<file path="src/rtl/pong_pkg.sv">
`default_nettype none
// ============================================================================
// Module      : pong_pkg
// Description : Shared constants for the ball motion block. Holds the
//               direction encoding, the controller state encoding and the
//               helper functions that size position and speed buses.
// Revision    : 1.0 - initial release
// ============================================================================
package pong_pkg;

    // Horizontal direction encoding
    localparam logic c_DIR_RIGHT = 1'b0;
    localparam logic c_DIR_LEFT  = 1'b1;

    // Vertical direction encoding
    localparam logic c_DIR_DOWN  = 1'b0;
    localparam logic c_DIR_UP    = 1'b1;

    // LEFT and UP share an encoding: both move the coordinate toward zero.
    // The axis helper relies on this to serve both axes.
    localparam logic c_DIR_TOWARD_ZERO = 1'b1;

    // Controller state encoding
    localparam int         c_STATE_W      = 2;
    localparam logic [1:0] c_ST_IDLE      = 2'd0;
    localparam logic [1:0] c_ST_MOVING    = 2'd1;
    localparam logic [1:0] c_ST_MISS_HOLD = 2'd2;

    // Bits needed for a coordinate in the range 0 .. extent-1
    function automatic int pos_width(input int extent);
        return (extent > 1) ? $clog2(extent) : 1;
    endfunction

    // Bits needed to hold a speed value in the range 0 .. max_speed
    function automatic int speed_width(input int max_speed);
        return (max_speed > 0) ? $clog2(max_speed + 1) : 1;
    endfunction

endpackage
`default_nettype wire

</file>
<file path="src/rtl/ball_axis.sv">
`default_nettype none
// ============================================================================
// Module      : ball_axis
// Description : Combinational step arithmetic for one ball axis. Advances a
//               coordinate by the current speed and clamps it to 0 or LIMIT,
//               and reports edge conditions used for bounce / hit decisions.
// Ports       : i_pos          current coordinate
//               i_dir          1 = toward 0 (LEFT/UP), 0 = toward LIMIT
//               i_speed        step size in pixels
//               o_next_pos     coordinate after one step, clamped
//               o_next_at_edge the step reached or passed the edge
//               o_at_edge      coordinate already sits on the edge it heads to
//               o_return_pos   coordinate after reflecting off that edge
// Revision    : 1.0 - initial release
// ============================================================================
module ball_axis
    import pong_pkg::*;
#(
    parameter int W     = 10,
    parameter int SW    = 3,
    parameter int LIMIT = 632
) (
    input  logic [W-1:0]  i_pos,
    input  logic          i_dir,
    input  logic [SW-1:0] i_speed,
    output logic [W-1:0]  o_next_pos,
    output logic          o_next_at_edge,
    output logic          o_at_edge,
    output logic [W-1:0]  o_return_pos
);

    localparam logic [W:0]   c_LIMIT_EXT = (W+1)'(LIMIT);
    localparam logic [W-1:0] c_LIMIT     = W'(LIMIT);

    // One extra bit so pos + speed never wraps before the comparison.
    logic [W:0] w_pos_ext;
    logic [W:0] w_spd_ext;
    logic [W:0] w_sum;

    assign w_pos_ext = {1'b0, i_pos};
    assign w_spd_ext = (W+1)'(i_speed);
    assign w_sum     = w_pos_ext + w_spd_ext;

    always_comb begin
        o_next_pos     = i_pos;
        o_next_at_edge = 1'b0;
        if (i_dir == c_DIR_TOWARD_ZERO) begin
            if (w_pos_ext <= w_spd_ext) begin
                o_next_pos     = '0;
                o_next_at_edge = 1'b1;
            end else begin
                o_next_pos = W'(w_pos_ext - w_spd_ext);
            end
        end else begin
            if (w_sum >= c_LIMIT_EXT) begin
                o_next_pos     = c_LIMIT;
                o_next_at_edge = 1'b1;
            end else begin
                o_next_pos = W'(w_sum);
            end
        end
    end

    assign o_at_edge    = (i_dir == c_DIR_TOWARD_ZERO) ? (i_pos == '0) : (i_pos == c_LIMIT);
    assign o_return_pos = (i_dir == c_DIR_TOWARD_ZERO) ? W'(w_spd_ext)
                                                       : W'(c_LIMIT_EXT - w_spd_ext);

endmodule
`default_nettype wire

</file>
<file path="src/rtl/ball_motion.sv">
`default_nettype none
// ============================================================================
// Module      : ball_motion
// Description : Pong ball controller. Serves the ball from the screen centre,
//               moves it once per frame tick, bounces it off the top and
//               bottom walls, returns it from latched paddle hits and holds
//               it after a miss before re-centring.
// Ports       : i_Clk, i_Reset          clock, synchronous active-high reset
//               i_Frame_Tick            one-cycle pulse per frame
//               i_Serve, i_Serve_Dir    start play from IDLE, initial hdir
//               i_Hit_Left/Right        paddle overlap, any cycle
//               i_Switch                debug direction override
//               o_Ball_X/Y              ball top-left position
//               o_HDir/o_VDir           RIGHT=0 LEFT=1 / DOWN=0 UP=1
//               o_Miss_Left/Right       one-cycle miss pulses
//               o_Speed, o_Rally        step size, hits in this rally
//               o_State                 IDLE=0 MOVING=1 MISS_HOLD=2
// Config      : define BALL_DEBUG_SWITCH_EN to enable the i_Switch override;
//               otherwise i_Switch is ignored.
// Revision    : 1.0 - initial release
// ============================================================================
module ball_motion
    import pong_pkg::*;
#(
    parameter int H_ACTIVE      = 640,
    parameter int V_ACTIVE      = 480,
    parameter int BALL_SIZE     = 8,
    parameter int MAX_SPEED     = 4,
    parameter int HITS_PER_STEP = 4,
    parameter int HOLD_FRAMES   = 60
) (
    input  logic                                i_Clk,
    input  logic                                i_Reset,
    input  logic                                i_Frame_Tick,
    input  logic                                i_Serve,
    input  logic                                i_Serve_Dir,
    input  logic                                i_Hit_Left,
    input  logic                                i_Hit_Right,
    input  logic [3:0]                          i_Switch,
    output logic [pos_width(H_ACTIVE)-1:0]      o_Ball_X,
    output logic [pos_width(V_ACTIVE)-1:0]      o_Ball_Y,
    output logic                                o_HDir,
    output logic                                o_VDir,
    output logic                                o_Miss_Left,
    output logic                                o_Miss_Right,
    output logic [speed_width(MAX_SPEED)-1:0]   o_Speed,
    output logic [7:0]                          o_Rally,
    output logic [c_STATE_W-1:0]                o_State
);

    localparam int c_XW   = pos_width(H_ACTIVE);
    localparam int c_YW   = pos_width(V_ACTIVE);
    localparam int c_SW   = speed_width(MAX_SPEED);
    localparam int c_HW   = (HOLD_FRAMES > 1) ? $clog2(HOLD_FRAMES) : 1;
    localparam int c_XMAX = H_ACTIVE - BALL_SIZE;
    localparam int c_YMAX = V_ACTIVE - BALL_SIZE;

    localparam logic [c_XW-1:0] c_X_CENTRE  = c_XW'(c_XMAX / 2);
    localparam logic [c_YW-1:0] c_Y_CENTRE  = c_YW'(c_YMAX / 2);
    localparam logic [c_SW-1:0] c_SPEED_ONE = c_SW'(1);
    localparam logic [c_SW-1:0] c_SPEED_MAX = c_SW'(MAX_SPEED);
    localparam logic [c_HW-1:0] c_HOLD_LAST = c_HW'(HOLD_FRAMES - 1);
    localparam logic [7:0]      c_RALLY_MAX = 8'hFF;

    // ------------------------------------------------------------------
    // State registers
    // ------------------------------------------------------------------
    logic [c_STATE_W-1:0] r_state;
    logic [c_XW-1:0]      r_x;
    logic [c_YW-1:0]      r_y;
    logic                 r_hdir;
    logic                 r_vdir;
    logic [c_SW-1:0]      r_speed;
    logic [7:0]           r_rally;
    logic                 r_hit_l;
    logic                 r_hit_r;
    logic                 r_miss_l;
    logic                 r_miss_r;
    logic [c_HW-1:0]      r_hold_cnt;

    // ------------------------------------------------------------------
    // Per-axis step arithmetic
    // ------------------------------------------------------------------
    logic [c_XW-1:0] w_x_next;
    logic            w_x_next_edge;
    logic            w_x_at_edge;
    logic [c_XW-1:0] w_x_return;
    logic [c_YW-1:0] w_y_next;
    logic            w_y_next_edge;
    logic            w_y_at_edge;
    logic [c_YW-1:0] w_y_return;

    ball_axis #(
        .W     (c_XW),
        .SW    (c_SW),
        .LIMIT (c_XMAX)
    ) u_axis_x (
        .i_pos          (r_x),
        .i_dir          (r_hdir),
        .i_speed        (r_speed),
        .o_next_pos     (w_x_next),
        .o_next_at_edge (w_x_next_edge),
        .o_at_edge      (w_x_at_edge),
        .o_return_pos   (w_x_return)
    );

    ball_axis #(
        .W     (c_YW),
        .SW    (c_SW),
        .LIMIT (c_YMAX)
    ) u_axis_y (
        .i_pos          (r_y),
        .i_dir          (r_vdir),
        .i_speed        (r_speed),
        .o_next_pos     (w_y_next),
        .o_next_at_edge (w_y_next_edge),
        .o_at_edge      (w_y_at_edge),
        .o_return_pos   (w_y_return)
    );

    // x clamps without reversing, so its arrival flag is not needed; y only
    // bounces, so its at-edge and return values are not needed.
    logic w_unused_axis;
    assign w_unused_axis = ^{w_x_next_edge, w_y_at_edge, w_y_return};

    // ------------------------------------------------------------------
    // Hit evaluation and rally / speed bookkeeping
    // ------------------------------------------------------------------
    // A hit arriving in the same cycle as the tick still counts.
    logic       w_hit_now;
    logic [7:0] w_rally_inc;
    logic       w_speed_up;

    assign w_hit_now   = (r_hdir == c_DIR_LEFT) ? (r_hit_l | i_Hit_Left)
                                                : (r_hit_r | i_Hit_Right);
    assign w_rally_inc = (r_rally == c_RALLY_MAX) ? r_rally : r_rally + 8'd1;
    // Speed steps only when the rally actually advanced onto a multiple.
    assign w_speed_up  = (r_rally != c_RALLY_MAX)
                      && ((int'(w_rally_inc) % HITS_PER_STEP) == 0)
                      && (r_speed < c_SPEED_MAX);

    // ------------------------------------------------------------------
    // Debug direction override
    // ------------------------------------------------------------------
`ifdef BALL_DEBUG_SWITCH_EN
    logic w_sw_active;
    logic w_sw_hdir;
    logic w_sw_vdir;

    // Highest set bit has priority.
    always_comb begin
        w_sw_active = |i_Switch;
        w_sw_hdir   = r_hdir;
        w_sw_vdir   = r_vdir;
        if (i_Switch[3]) begin
            w_sw_hdir = c_DIR_RIGHT;
            w_sw_vdir = c_DIR_DOWN;
        end else if (i_Switch[2]) begin
            w_sw_hdir = c_DIR_RIGHT;
            w_sw_vdir = c_DIR_UP;
        end else if (i_Switch[1]) begin
            w_sw_hdir = c_DIR_LEFT;
            w_sw_vdir = c_DIR_DOWN;
        end else if (i_Switch[0]) begin
            w_sw_hdir = c_DIR_LEFT;
            w_sw_vdir = c_DIR_UP;
        end
    end
`else
    logic w_unused_switch;
    assign w_unused_switch = ^i_Switch;
`endif

    // ------------------------------------------------------------------
    // Controller
    // ------------------------------------------------------------------
    always_ff @(posedge i_Clk) begin
        if (i_Reset) begin
            r_state    <= c_ST_IDLE;
            r_x        <= c_X_CENTRE;
            r_y        <= c_Y_CENTRE;
            r_hdir     <= c_DIR_RIGHT;
            r_vdir     <= c_DIR_UP;
            r_speed    <= c_SPEED_ONE;
            r_rally    <= 8'd0;
            r_hit_l    <= 1'b0;
            r_hit_r    <= 1'b0;
            r_miss_l   <= 1'b0;
            r_miss_r   <= 1'b0;
            r_hold_cnt <= '0;
        end else begin
            r_miss_l <= 1'b0;
            r_miss_r <= 1'b0;
            case (r_state)
                c_ST_IDLE: begin
                    r_hit_l <= 1'b0;
                    r_hit_r <= 1'b0;
                    if (i_Serve) begin
                        r_state <= c_ST_MOVING;
                        r_x     <= c_X_CENTRE;
                        r_y     <= c_Y_CENTRE;
                        r_hdir  <= i_Serve_Dir;
                        r_vdir  <= c_DIR_UP;
                        r_speed <= c_SPEED_ONE;
                        r_rally <= 8'd0;
                    end
                end

                c_ST_MOVING: begin
                    if (i_Frame_Tick) begin
                        // Vertical: move and bounce in the same tick.
                        r_y <= w_y_next;
                        if (w_y_next_edge) begin
                            r_vdir <= ~r_vdir;
                        end

                        // Horizontal: a ball resting on the edge it heads
                        // toward is returned by a hit or lost by a miss.
                        if (w_x_at_edge) begin
                            if (w_hit_now) begin
                                r_x     <= w_x_return;
                                r_hdir  <= ~r_hdir;
                                r_rally <= w_rally_inc;
                                if (w_speed_up) begin
                                    r_speed <= r_speed + c_SPEED_ONE;
                                end
                            end else begin
                                r_miss_l   <= (r_hdir == c_DIR_LEFT);
                                r_miss_r   <= (r_hdir == c_DIR_RIGHT);
                                r_state    <= c_ST_MISS_HOLD;
                                r_hold_cnt <= '0;
                            end
                        end else begin
                            r_x <= w_x_next;
                        end

                        r_hit_l <= 1'b0;
                        r_hit_r <= 1'b0;
                    end else begin
                        if (i_Hit_Left) begin
                            r_hit_l <= 1'b1;
                        end
                        if (i_Hit_Right) begin
                            r_hit_r <= 1'b1;
                        end
                    end
`ifdef BALL_DEBUG_SWITCH_EN
                    // Placed last so it wins over bounce and hit results.
                    if (w_sw_active) begin
                        r_hdir <= w_sw_hdir;
                        r_vdir <= w_sw_vdir;
                    end
`endif
                end

                c_ST_MISS_HOLD: begin
                    r_hit_l <= 1'b0;
                    r_hit_r <= 1'b0;
                    if (i_Frame_Tick) begin
                        if (r_hold_cnt == c_HOLD_LAST) begin
                            r_state    <= c_ST_IDLE;
                            r_x        <= c_X_CENTRE;
                            r_y        <= c_Y_CENTRE;
                            r_hdir     <= c_DIR_RIGHT;
                            r_vdir     <= c_DIR_UP;
                            r_speed    <= c_SPEED_ONE;
                            r_rally    <= 8'd0;
                            r_hold_cnt <= '0;
                        end else begin
                            r_hold_cnt <= r_hold_cnt + 1'b1;
                        end
                    end
                end

                default: begin
                    r_state <= c_ST_IDLE;
                    r_x     <= c_X_CENTRE;
                    r_y     <= c_Y_CENTRE;
                    r_hit_l <= 1'b0;
                    r_hit_r <= 1'b0;
                end
            endcase
        end
    end

    assign o_Ball_X     = r_x;
    assign o_Ball_Y     = r_y;
    assign o_HDir       = r_hdir;
    assign o_VDir       = r_vdir;
    assign o_Miss_Left  = r_miss_l;
    assign o_Miss_Right = r_miss_r;
    assign o_Speed      = r_speed;
    assign o_Rally      = r_rally;
    assign o_State      = r_state;

endmodule
`default_nettype wire
</file>
<file path="config.mk">
export PLATFORM = asap7
export DESIGN_NAME = ball_motion
export DESIGN_NICKNAME = d
export VERILOG_FILES = /design/src/rtl/pong_pkg.sv /design/src/rtl/ball_axis.sv /design/src/rtl/ball_motion.sv
export SDC_FILE = /design/constraint.sdc
export NUM_CORES = 1
export LEC_CHECK = 0
export CAP_MARGIN = 10
export CORE_ASPECT_RATIO = 1.2
export CORE_MARGIN = 1.5
export CORE_UTILIZATION = 42
export CORNER = TC
export DETAILED_ROUTE_END_ITERATION = 7
export DONT_BUFFER_PORTS = 1
export HOLD_SLACK_MARGIN = 2.0
export PLACE_DENSITY_LB_ADDON = 0.25
export SYNTH_ARGS = -nofsm -noshare
export SYNTH_HDL_FRONTEND = slang
export SYNTH_SLANG_ARGS = --single-unit
</file>
<file path="constraint.sdc">
# times in ps, capacitances in fF
create_clock -name i_Clk -period 472 [get_ports i_Clk]
set_input_delay 47.2 -clock i_Clk [delete_from_list [all_inputs] [get_ports i_Clk]]
set_output_delay 47.2 -clock i_Clk [all_outputs]
set_load 2 [all_outputs]
</file>
# == Yosys cells after proc, flatten, opt, wreduce, memory -nomap -nowiden ==
# Cells that the tools add are included.
# word_totals
reg_bits,44
latch_bits,0
ram_bits,0
romBits,0
input_bits,11
memories,0
# classes
n_addsub,8
n_mul,0
div_mod_pow,0
n_lt_le_gt_ge,5
n_eq_ne,17
shift,0
n_mux,66
bitwise_logic,7
reduce_logical,17
# op_table
operator,n
two-way mux 10 bit,10
two-way mux 9 bit,7
two-way mux 8 bit,7
logical NOT 32 bit,1
two-way mux 6 bit,5
one-hot mux 10 bit (3 select lines),1
one-hot mux 9 bit (3 select lines),1
one-hot mux 8 bit (3 select lines),1
two-way mux 3 bit,7
two-way mux 1 bit,16
inequality test 2 bit (second input constant),8
AND reduction 8 bit,2
two-way mux 2 bit,6
one-hot mux 6 bit (2 select lines),1
AND reduction 6 bit,2
adder 10 x 3 -> 11 bit,1
>= comparator 11 x 10 -> 1 bit (second input constant),1
adder 9 x 3 -> 10 bit,1
== test 10 bit (second input constant),1
>= comparator 10 x 9 -> 1 bit (second input constant),1
less-or-equal comparator 10 x 3 -> 1 bit,1
logical NOT 10 bit,1
AND reduction 5 bit,2
subtractor 10 x 3 -> 10 bit,1
27 further kinds,35

# == Logic depth before layout (Yosys ltp) ==
# Gate-level depths: netlist of the first run.
# depth
ltp_word,10
depth_mapped,11

# == Cells and area by module ==
# Synthesis of the first run repeated with hierarchy kept, for this count alone.
# unflattened
hier_cells,510
hier_area_um2,57.183
# by_module_without_submodules
mod,n_inst,cells_each,area_each_um2,seq_area_each_um2
ball_motion,1,296,34.540,12.830
ball_axis at u_axis_x,1,107,11.358,0.000
ball_axis at u_axis_y,1,107,11.285,0.000

# == Worst setup path before layout of the first run ==
# Ideal clock, no wire load.
# synth_timing
kind,reg-to-reg
from,"register r_speed[0], in the netlist o_Speed[0]"
to,"register r_y[6], in the netlist o_Ball_Y[6]"
arrival_time_ps,370.5
slack_ps,96.2
stages_incl_launch_ff,12
n_path_buf,1
period_less_slack_ps,375.8
path_cell_list,DFFHQNx1 > BUFx2 > INVx2 > NAND2x1 > FAx1 > FAx1 > INVx1 > AND4x1 > XNOR2x2 > AO22x1 > OR4x1 > AND2x2
# synth_via
elab_chain_cells,6
elab_cells_between_ends,9
classes_between,add/sub (2); order compare (2); mux (5)
# synth_rtl
item,line_no,text
start: declaration,ball_motion.sv:73,logic [c_SW-1:0] r_speed;
start signal: assignment,ball_motion.sv:184,r_speed <= c_SPEED_ONE;
start signal: assignment,ball_motion.sv:204,r_speed <= c_SPEED_ONE;
start signal: assignment,ball_motion.sv:225,r_speed <= r_speed + c_SPEED_ONE;
adder 9 x 3 -> 10 bit,ball_axis.sv:42,assign w_sum = w_pos_ext + w_spd_ext;
>= comparator 10 x 9 -> 1 bit,ball_axis.sv:55,if (w_sum >= c_LIMIT_EXT) begin
two-way mux 9 bit,ball_axis.sv:55,
two-way mux 9 bit *,ball_axis.sv:47,if (i_dir == c_DIR_TOWARD_ZERO) begin
two-way mux 9 bit *,ball_motion.sv:210,if (i_Frame_Tick) begin
one-hot mux 9 bit (3 select lines) *,ball_motion.sv:194,case (r_state)
end signal: assignment,ball_motion.sv:181,r_y <= c_Y_CENTRE;
end signal: assignment,ball_motion.sv:201,r_y <= c_Y_CENTRE;
end signal: assignment,ball_motion.sv:212,r_y <= w_y_next;
end: declaration,ball_motion.sv:70,logic [c_YW-1:0] r_y;
# Every way passes the cells marked *; elsewhere a longest branch is shown, timed or not. The select of a mux whose other input is x is not followed.
# A chain may end at the register's enable or synchronous reset.

# == Worst setup path after layout of the first run ==
# layout_timing
from,"register r_y[1], in the netlist o_Ball_Y[1]"
to,"register r_y[6], in the netlist o_Ball_Y[6]"
# layout_via
elab_chain_cells,6
elab_cells_between_ends,9
classes_between,add/sub (2); order compare (2); mux (5)
# layout_rtl
item,line_no
adder 9 x 3 -> 10 bit,ball_axis.sv:42
>= comparator 10 x 9 -> 1 bit,ball_axis.sv:55
two-way mux 9 bit,ball_axis.sv:55
two-way mux 9 bit *,ball_axis.sv:47
two-way mux 9 bit *,ball_motion.sv:210
one-hot mux 9 bit (3 select lines) *,ball_motion.sv:194
# Marks and branches as above.

==> metrics.yaml, run 1 <==
postRouteAntennaNets: 0
clockBufferDepth: 2
nets: 461
multiInputGateArea_um2: 36.28
clock-sinks: 44
synthToLayoutAreaGrowth_pct: 2.701
grt_pass1_vias: 3913
cp.arrival_ps: 463
routed-wl-m4_um: 107
post_drt_wl_per_cell_um: 2.406
n_antenna_cell: 0
synth.most_common_cell: "INVx1"
core-area_um2: 126.0
start_util_pct: 43.29
hold-worst-slack_ps: 5.599
grt_setup_unrepaired: "no"
drt_iter0_drc: 108
synthCells: 460
insertion_delay_ps: 58
worst_slew_pin_slew_ps: 139.2
grt.total_usage_pct: 7.340
ys_ff_latch: 44
die-height_um: 15.48
postRouteWirelength_um: 1287
async_flop_share_pct: 0
vias: 4333
synth_area_leaders: "DFFHQNx1 24%, OA211x2 5.1%, OR3x1 5.1%, AO21x1 4.7%, XNOR2x2 4.1%"
synthesis.nets: 476
timing.final.max_slew_violations: 0
htreeDepth: 2
m2_length_um: 468
root_buffer: "BUFx4"
yosys.area.top_type: "DFFHQNx1"
cts_buffers: 5
postCtsSetupBuffers: 0
cts.hold.buffers_added: 4
core.rowCount: 45
path_clk_slew_ps: 25
synth_common_cells: "48 x INVx1, 44 x DFFHQNx1, 32 x OR3x1"
drive_gt1_share_pct: 28.99
port_buffers: 0
fin_crit_ps: 408.5
vdd.ir_drop.worst_mv: 1.467
nFillCells: 683
fin_ws_ps: 63.52
yosysSeqAreaShare_pct: 23.53
synth_ff_type: "DFFHQNx1"
r2r_slack_ps: 64
io_pins: 47
hold_class: "primary input to register"
synth_top_area_share_pct: 23.53
place.gp.congestion: 0.5133
vias_per_cell: 8.099
dpl.hpwl_um: 928.9
final_area_um2: 56.00
syn_area_per_cell_um2: 0.1185
regArea_um2: 12.83
relSlewSlack_pct: 56.50
grt_pass1_wl_um: 2000
p_total_w: 0.0002429
die_x_um: 13.40
synth_area_um2: 54.53
finalSetupViolCount: 0
skew_ps: 4.301
period_share_pct: 86.54
worstSetupPathType: "register to register"
dieArea_um2: 207.5
cts_tree: "done"
power_leakage_nw: 51.05
fmax_mhz: 2448
grt_max_degree: 17
power_density_nw_per_um2: 4337
cp-start-kind: "register"
dp_slack_ps: 71.33
dr_wl_m3_um: 669
cp_data_required_time_ps: 527
outcome: "complete, no violations"
end_kind: "register"
hold_viol: 0
post_cts_resized: 0
tns_ps: 0
max_cap_violations: 0
netlist-cell-type-count: 47
first_pass_iters: 4
placed_area_um2: 54.92
yosysWarnings: 1
drc: 0
grt-ovfl-total: 0
cp_max_fo: 6
critical path: stages (launching register included):
cell and delay [ps]:
DFFHQNx1 76, INVx1 36, FAx1 38, FAx1 50, INVx1 45, AND4x1 39
XNOR2x2 36, AO22x1 26, OR4x1 38, AND2x2 21
report_power, final:
part           internal [W]  switching [W]
registers          0.000113     0.00000552
clock network     0.0000302      0.0000365
logic             0.0000233      0.0000337
state kept, by name (all words and copies together), names as in the netlist:
register      count
o_Speed           3
o_Ball_X         10
r_hit_l           1
o_State           2
o_Ball_Y          9
o_Rally           8
o_VDir            1
r_hold_cnt        6
r_hit_r           1
o_Miss_Left       1
o_HDir            1
o_Miss_Right      1
layout make-up:
type | instances | area share, %
Sequential cell | 44 | 22.91
Timing Repair Buffer | 13 | 1.927
Clock buffer | 7 | 1.406
Tap cell | 90 | 4.686
Inverter | 53 | 4.296
Multi-Input combinational cell | 328 | 64.77
final timing paths:
path / start / endpoint / cells after the start
worst max-delay path: o_Ball_Y[1] / o_Ball_Y[6] / 9
worst min-delay path: i_Reset / o_Ball_Y[0] / 2
worst min register to register: o_Rally[7] / o_Rally[7] / 1
worst max register to register: o_Ball_Y[1] / o_Ball_Y[6] / 9
metrics by stage:
stage | utilization, % | std cells
final | 44.46 | 535
after global routing | 44.46 | 535
after CTS | 44.46 | 535
after detailed placement | 43.60 | 524
after global placement | 43.60 | 524
after floorplan | - | 460
per-layer routing:
metal | share of wire (%) | track usage, % | vias to the layer above
M7 | 0 | 0 | -
M3 | 52 | 15.77 | 243
M6 | 0 | 0 | 0
M2 | 36 | 15.66 | 2432
M1 | - | - | 1621
M5 | 3.2 | 1.806 | 0
M4 | 8.3 | 2.039 | 37
placed cells by master, fill, tap and decap left out, types with 6 or more instances in the layout:
cell type / Yosys / final
AND2x2: 22 / 22
AND3x1: 20 / 20
AND4x1: 14 / 14
AO21x1: 29 / 29
AO221x1: 6 / 6
AO32x1: 7 / 7
AOI21x1: 18 / 18
BUFx3: 1 / 9
DFFHQNx1: 44 / 44
INVx1: 48 / 48
NAND2x1: 25 / 25
NOR2x1: 14 / 14
OA211x2: 24 / 24
OA21x2: 18 / 18
OAI21x1: 11 / 11
OR2x2: 7 / 7
OR3x1: 32 / 32
OR4x1: 21 / 21
XNOR2x2: 14 / 14
cells by family after synthesis:
family | after synthesis | share of synthesized area [%]
adder cells (fa/ha/maj) | 5 | 1.872
AO/OA/AOI/OAI | 137 | 29.71
buffers and inverters | 88 | 9.947
AND/OR/NAND/NOR | 169 | 29.95
XOR/XNOR | 17 | 5.000
flip-flops | 44 | 23.53
Note: power is estimated with default switching activity, not from simulation.
==> run 2, diff against run 1 <==
--- a/config.mk
+++ b/config.mk
@@ -10,6 +10,7 @@
 export CORE_MARGIN = 1.5
 export CORE_UTILIZATION = 42
 export CORNER = TC
+export CTS_CLUSTER_SIZE = 24
 export DETAILED_ROUTE_END_ITERATION = 7
 export DONT_BUFFER_PORTS = 1
 export HOLD_SLACK_MARGIN = 2.0
==> constraint.sdc (replaced) <==
# times in ps, capacitances in fF
create_clock -name i_Clk -period 330 [get_ports i_Clk]
set_input_delay 33 -clock i_Clk [delete_from_list [all_inputs] [get_ports i_Clk]]
set_output_delay 33 -clock i_Clk [all_outputs]
set_load 2 [all_outputs]
==> metrics.yaml, run 2 (synthesized netlist as in run 1, its figures left out) <==
grt_pass1_vias: 3926  # +0.33%
critPathBufInv: 2  # unchanged
grt-ovfl-total: 0  # unchanged
dpl.hpwl_um: 1006  # +8.3%
fmax_mhz: 3020  # +23%
postRouteAntennaNets: 0  # unchanged
synthToLayoutAreaGrowth_pct: 13.10
root_buffer: "BUFx4"
max_cap_violations: 0  # unchanged
cp_max_fo: 5  # -1
placed_area_um2: 59.56  # +8.4%
cp.arrival_ps: 389  # -74 ps
dr_wl_m3_um: 715  # +6.9%
first_pass_iters: 4  # unchanged
postRouteWirelength_um: 1351  # +5.0%
drive_gt1_share_pct: 38.46  # +9.5 points
fin_crit_ps: 331.1  # -77.37 ps
drc: 0  # unchanged
finalNonFillerCells: 597  # +12%
grt_max_degree: 19  # +2
outcome: "finished, violations left"
nets: 522  # +13%
grt_setup_unrepaired: "yes"
p_switching_w: 0.0001151  # +52%
hold_viol: 0  # unchanged
crit_chain: "INVx4 -> NAND2x2 -> FAx1 -> FAx1 -> BUFx3 -> NAND2x1 -> OAI21x1 -> AO33x2 -> OR3x1 -> OA211x2"
m2_length_um: 501  # +7.1%
routed-wl-m4_um: 101  # -5.6%
core-area_um2: 126.0  # unchanged
skew_ps: 4.269  # -0.03192 ps
worstSetupPathType: "register to register"
clock-sinks: 44  # unchanged
n_antenna_cell: 0  # unchanged
p_int_w: 0.0002502  # +50%
fin_ws_ps: -1.110  # -64.63 ps
core.rowCount: 45  # unchanged
drt_iter0_drc: 107  # -0.93%
violations: "setup timing"
dieArea_um2: 207.5  # unchanged
place.gp.congestion: 0.5419  # +5.6%
period_share_pct: 100.3  # +14 points
path_clk_slew_ps: 28  # +2 ps
post_drt_wl_per_cell_um: 2.263  # -5.9%
cts_buffers: 5  # unchanged
relSlewSlack_pct: 68.59  # +12 points
timing.final.max_slew_violations: 0  # unchanged
hold_class: "primary input to register"
final_area_um2: 61.67  # +10%
vdd.ir_drop.worst_mv: 2.579  # +76%
cpLargestDelayFamily: "compound AO/OA/AOI/OAI gates"
power_frac_comb_pct: 27.4  # +3.9 points
start_util_pct: 43.29  # unchanged
cpMaxStageDelayCell: "DFFHQNx1"
vias_per_cell: 7.642  # -5.6%
slowest_delay_ps: 67  # -9 ps
cts_tree: "done"
die_x_um: 13.40  # unchanged
p_clk_share_pct: 27.3  # -0.2 points
clockBufferDepth: 2  # unchanged
switching_share_pct: 31.49  # +0.29 points
insertion_delay_ps: 58  # about the same
grt_pass1_wl_um: 2055  # +2.8%
layout_commonest_cell: "BUFx3"
tns_ps: -1.110  # -1.110 ps
vias: 4562  # +5.3%
cpMostUsedCell: "FAx1"
finalSetupViolCount: 1  # +1
end_kind: "register"
cp-start-kind: "register"
cp_data_required_time_ps: 388  # -138 ps
htreeDepth: 2  # unchanged
power_leakage_nw: 62.64  # +23%
worst_slew_pin_slew_ps: 100.5  # -38.70 ps
largest_reg_flops: 10  # unchanged
port_buffers: 0  # unchanged
final_cell_mix: "59 x BUFx3, 47 x INVx1, 42 x DFFHQNx1, 32 x OR3x1, 29 x AO21x1"
power_density_nw_per_um2: 5924  # +37%
pwr-share-seq_pct: 45.3  # -3.7 points
io_pins: 47  # unchanged
dp_cells: 573  # +9.4%
grt.total_usage_pct: 7.621  # +0.28 points
die-height_um: 15.48  # unchanged
[run 2: routing by layer]
metal  global-route usage [%]  vias up  share of wire, %
M1                          -     1744                 -
M7                          0        -                 0
M5                      1.690        0               2.4
M3                      16.52      259                53
M4                      1.753       33               7.5
M6                          0        0                 0
M2                      16.58     2526                37
[run 2: path summary, 6_finish.rpt]
kind                 from  cells past startpoint  slack, ps           to
max reg2reg    o_Speed[0]                     10         -1  o_Ball_Y[4]
min          i_Frame_Tick                      2          6      r_hit_r
max            o_Speed[0]                     10         -1  o_Ball_Y[4]
min reg2reg    o_Rally[7]                      1         64   o_Rally[7]
[run 2: timing repair]
action,CTS,global route
pin swaps,0,13
hold buffers,9,2
hold endpoints to repair,22,2
setup endpoints to repair,2,10
gates resized for setup,1,0
setup buffers,0,5
[run 2: power groups by stage]
stage / sequential, W / combinational (W) / clock (W)
after global routing: 0.000166 / 0.000104 / 0.000105
after detailed placement: 0.000172 / 0.0000949 / 0
after global placement: 0.000172 / 0.0000944 / 0
after floorplan: 0.000172 / 0.0000806 / 0
final: 0.000166 / 0.000100 / 0.0000997
after CTS: 0.000166 / 0.0000987 / 0.000101
[run 2: area by class of cell]
type	count	area, um^2
timing repair buffer	74	6.546
inverter	53	2.449
clock inverter	1	0.07290
clock buffer	7	0.7873
tap	90	2.624
multi-input combinational	328	36.33
sequential	44	12.86
fill	689	64.30
[run 2: stage by stage]
step | total power [W] | util (%) | hold WS (ps) | setup WS [ps]
6_report | 0.0003653 | 48.96 | 5.513 | -1.110
5_1_grt | 0.0003751 | 48.96 | 3.836 | -12.25
4_1_cts | 0.0003650 | 48.50 | 3.250 | -0.9506
3_5_place_dp | 0.0002673 | 47.28 | 34.47 | 0.9507
3_3_place_gp | 0.0002668 | 47.28 | 34.75 | 4.817
2_1_floorplan | 0.0002522 | - | 45.18 | -34.65
==> run 3, diff against run 2 <==
--- a/config.mk
+++ b/config.mk
@@ -15,6 +15,7 @@
 export DONT_BUFFER_PORTS = 1
 export HOLD_SLACK_MARGIN = 2.0
 export PLACE_DENSITY_LB_ADDON = 0.25
+export SKIP_CTS_REPAIR_TIMING = 1
 export SYNTH_ARGS = -nofsm -noshare
 export SYNTH_HDL_FRONTEND = slang
 export SYNTH_SLANG_ARGS = --single-unit
==> metrics.yaml, run 3 (synthesized netlist as in run 1, its figures left out) <==
cp-start-kind: "register"
worstSetupPathType: "register to register"
worst_slew_pin_slew_ps: 99.53  # -0.9746 ps
postRouteAntennaNets: 0  # unchanged
p_int_w: 0.0002504  # about the same
slowest_delay_ps: 67  # about the same
vdd.ir_drop.worst_mv: 2.557  # -0.82%
dieArea_um2: 207.5  # unchanged
grt_setup_unrepaired: "yes"
grt_pass1_wl_um: 2020  # -1.7%
hold_viol: 0  # unchanged
die-height_um: 15.48  # unchanged
fin_util_pct: 48.97  # about the same
pwr-share-seq_pct: 45.4  # about the same
port_buffers: 0  # unchanged
drc: 0  # unchanged
skew_ps: 4.648  # +0.3789 ps
hold_class: "primary input to register"
holdCritStartpoint: "i_Serve_Dir"
violations: "setup timing"
power_leakage_nw: 62.81  # +0.26%
drt_iter0_drc: 134  # +25%
final_cell_mix: "60 x BUFx3, 47 x INVx1, 42 x DFFHQNx1, 32 x OR3x1, 29 x AO21x1"
synthToLayoutAreaGrowth_pct: 13.13  # about the same
relSlewSlack_pct: 68.90  # +0.30 points
cpMostUsedCell: "FAx1"
path_clk_slew_ps: 27  # about the same
worstReg2RegStart: "o_Speed[0]"
power_frac_comb_pct: 27.4  # about the same
start_util_pct: 43.29  # unchanged
cts_buffers: 5  # unchanged
setup.worst_path.start: "o_Speed[0]"
core.rowCount: 45  # unchanged
vias: 4499  # -1.4%
p_clk_share_pct: 27.2  # about the same
drive_gt1_share_pct: 38.46  # unchanged
fin_ws_ps: -0.9365  # +0.1739 ps
dp_cells: 573  # unchanged
vias_per_cell: 7.536  # -1.4%
cp_data_required_time_ps: 388  # about the same
clock-sinks: 44  # unchanged
outcome: "finished, violations left"
dpl.hpwl_um: 1006  # unchanged
grt_max_degree: 25  # +6
nets: 522  # unchanged
cpMaxStageDelayCell: "DFFHQNx1"
post_drt_wl_per_cell_um: 2.251  # -0.52%
cts_tree: "done"
insertion_delay_ps: 59  # about the same
root_buffer: "BUFx4"
cpLargestDelayFamily: "compound AO/OA/AOI/OAI gates"
htreeDepth: 2  # unchanged
grt.total_usage_pct: 7.452  # -0.17 points
layout_commonest_cell: "BUFx3"
fmax_mhz: 3022  # about the same
largest_reg_flops: 10  # unchanged
timing.final.max_slew_violations: 0  # unchanged
power_density_nw_per_um2: 5919  # about the same
crit_chain: "INVx4 -> NAND2x2 -> FAx1 -> FAx1 -> BUFx3 -> NAND2x1 -> OAI21x1 -> AO33x2 -> OR3x1 -> OA211x2"
finalSetupViolCount: 1  # unchanged
grt_pass1_vias: 3864  # -1.6%
n_antenna_cell: 0  # unchanged
finalNonFillerCells: 597  # unchanged
die_x_um: 13.40  # unchanged
p_switching_w: 0.0001146  # -0.39%
period_share_pct: 100.3  # about the same
core-area_um2: 126.0  # unchanged
end_kind: "register"
first_pass_iters: 5  # +1
place.gp.congestion: 0.5419  # unchanged
clockBufferDepth: 2  # unchanged
nFillCells: 680  # -1.3%
grt-ovfl-total: 0  # unchanged
cp.arrival_ps: 389  # about the same
cp_max_fo: 5  # unchanged
switching_share_pct: 31.39  # -0.10 points
postRouteWirelength_um: 1344  # -0.52%
io_pins: 47  # unchanged
fin_crit_ps: 330.9  # -0.1739 ps
max_cap_violations: 0  # unchanged
critPathBufInv: 2  # unchanged
-- run 3: area by class of cell --
cell class	count	area [um^2]	area share, %
clock buffers	7	0.7873	1.276
clock inverters	1	0.07290	0.1182
inverters	53	2.449	3.971
multi-input cells	328	36.33	58.90
flip-flops and latches	44	12.86	20.85
well taps	90	2.624	4.254
repair buffers	74	6.561	10.64
-- run 3: per-stage QoR --
stage          hold WS, ps   power, W  setup WS, ps  area, um^2  TNS [ps]
2_1_floorplan        45.18  0.0002522        -34.65       54.66    -62.44
3_3_place_gp         34.75  0.0002668         4.817       59.56         0
3_5_place_dp         34.47  0.0002673        0.9507       59.56         0
4_1_cts             -32.38  0.0003614       -0.9506       60.42    -1.572
5_1_grt              2.112  0.0003753        -12.04       61.69    -59.36
6_report             2.623  0.0003651       -0.9365       61.69   -0.9365
-- run 3: tightest hold or removal path, stage by stage --
cell,delay [ps]
INVx1,8
AO21x1,19
AOI211x1,16
-- run 3: final timing paths --
kind / endpoint / slack (ps) / cells after the start
setup / recovery: o_Ball_Y[4] / -0.9 / 10
hold / removal: o_HDir / 3 / 3
setup reg to reg: o_Ball_Y[4] / -0.9 / 10
hold reg to reg: o_Rally[7] / 64 / 1
-- run 3: per-layer routing --
metal | share of wire, % | track usage, % | wire length (um)
M7 | 0 | 0 | 0
M3 | 53 | 16.04 | 708
M2 | 37 | 16.22 | 497
M5 | 2.3 | 1.594 | 31
M6 | 0 | 0 | 0
M4 | 8.0 | 1.925 | 108
-- run 3: power by group through the flow --
stage / logic, W / registers, W / clock network, W
floorplan: 0.0000806 / 0.000172 / 0
global placement: 0.0000944 / 0.000172 / 0
detailed placement: 0.0000949 / 0.000172 / 0
CTS: 0.0000951 / 0.000166 / 0.000101
global route: 0.000104 / 0.000166 / 0.000105
finish: 0.000100 / 0.000166 / 0.0000994
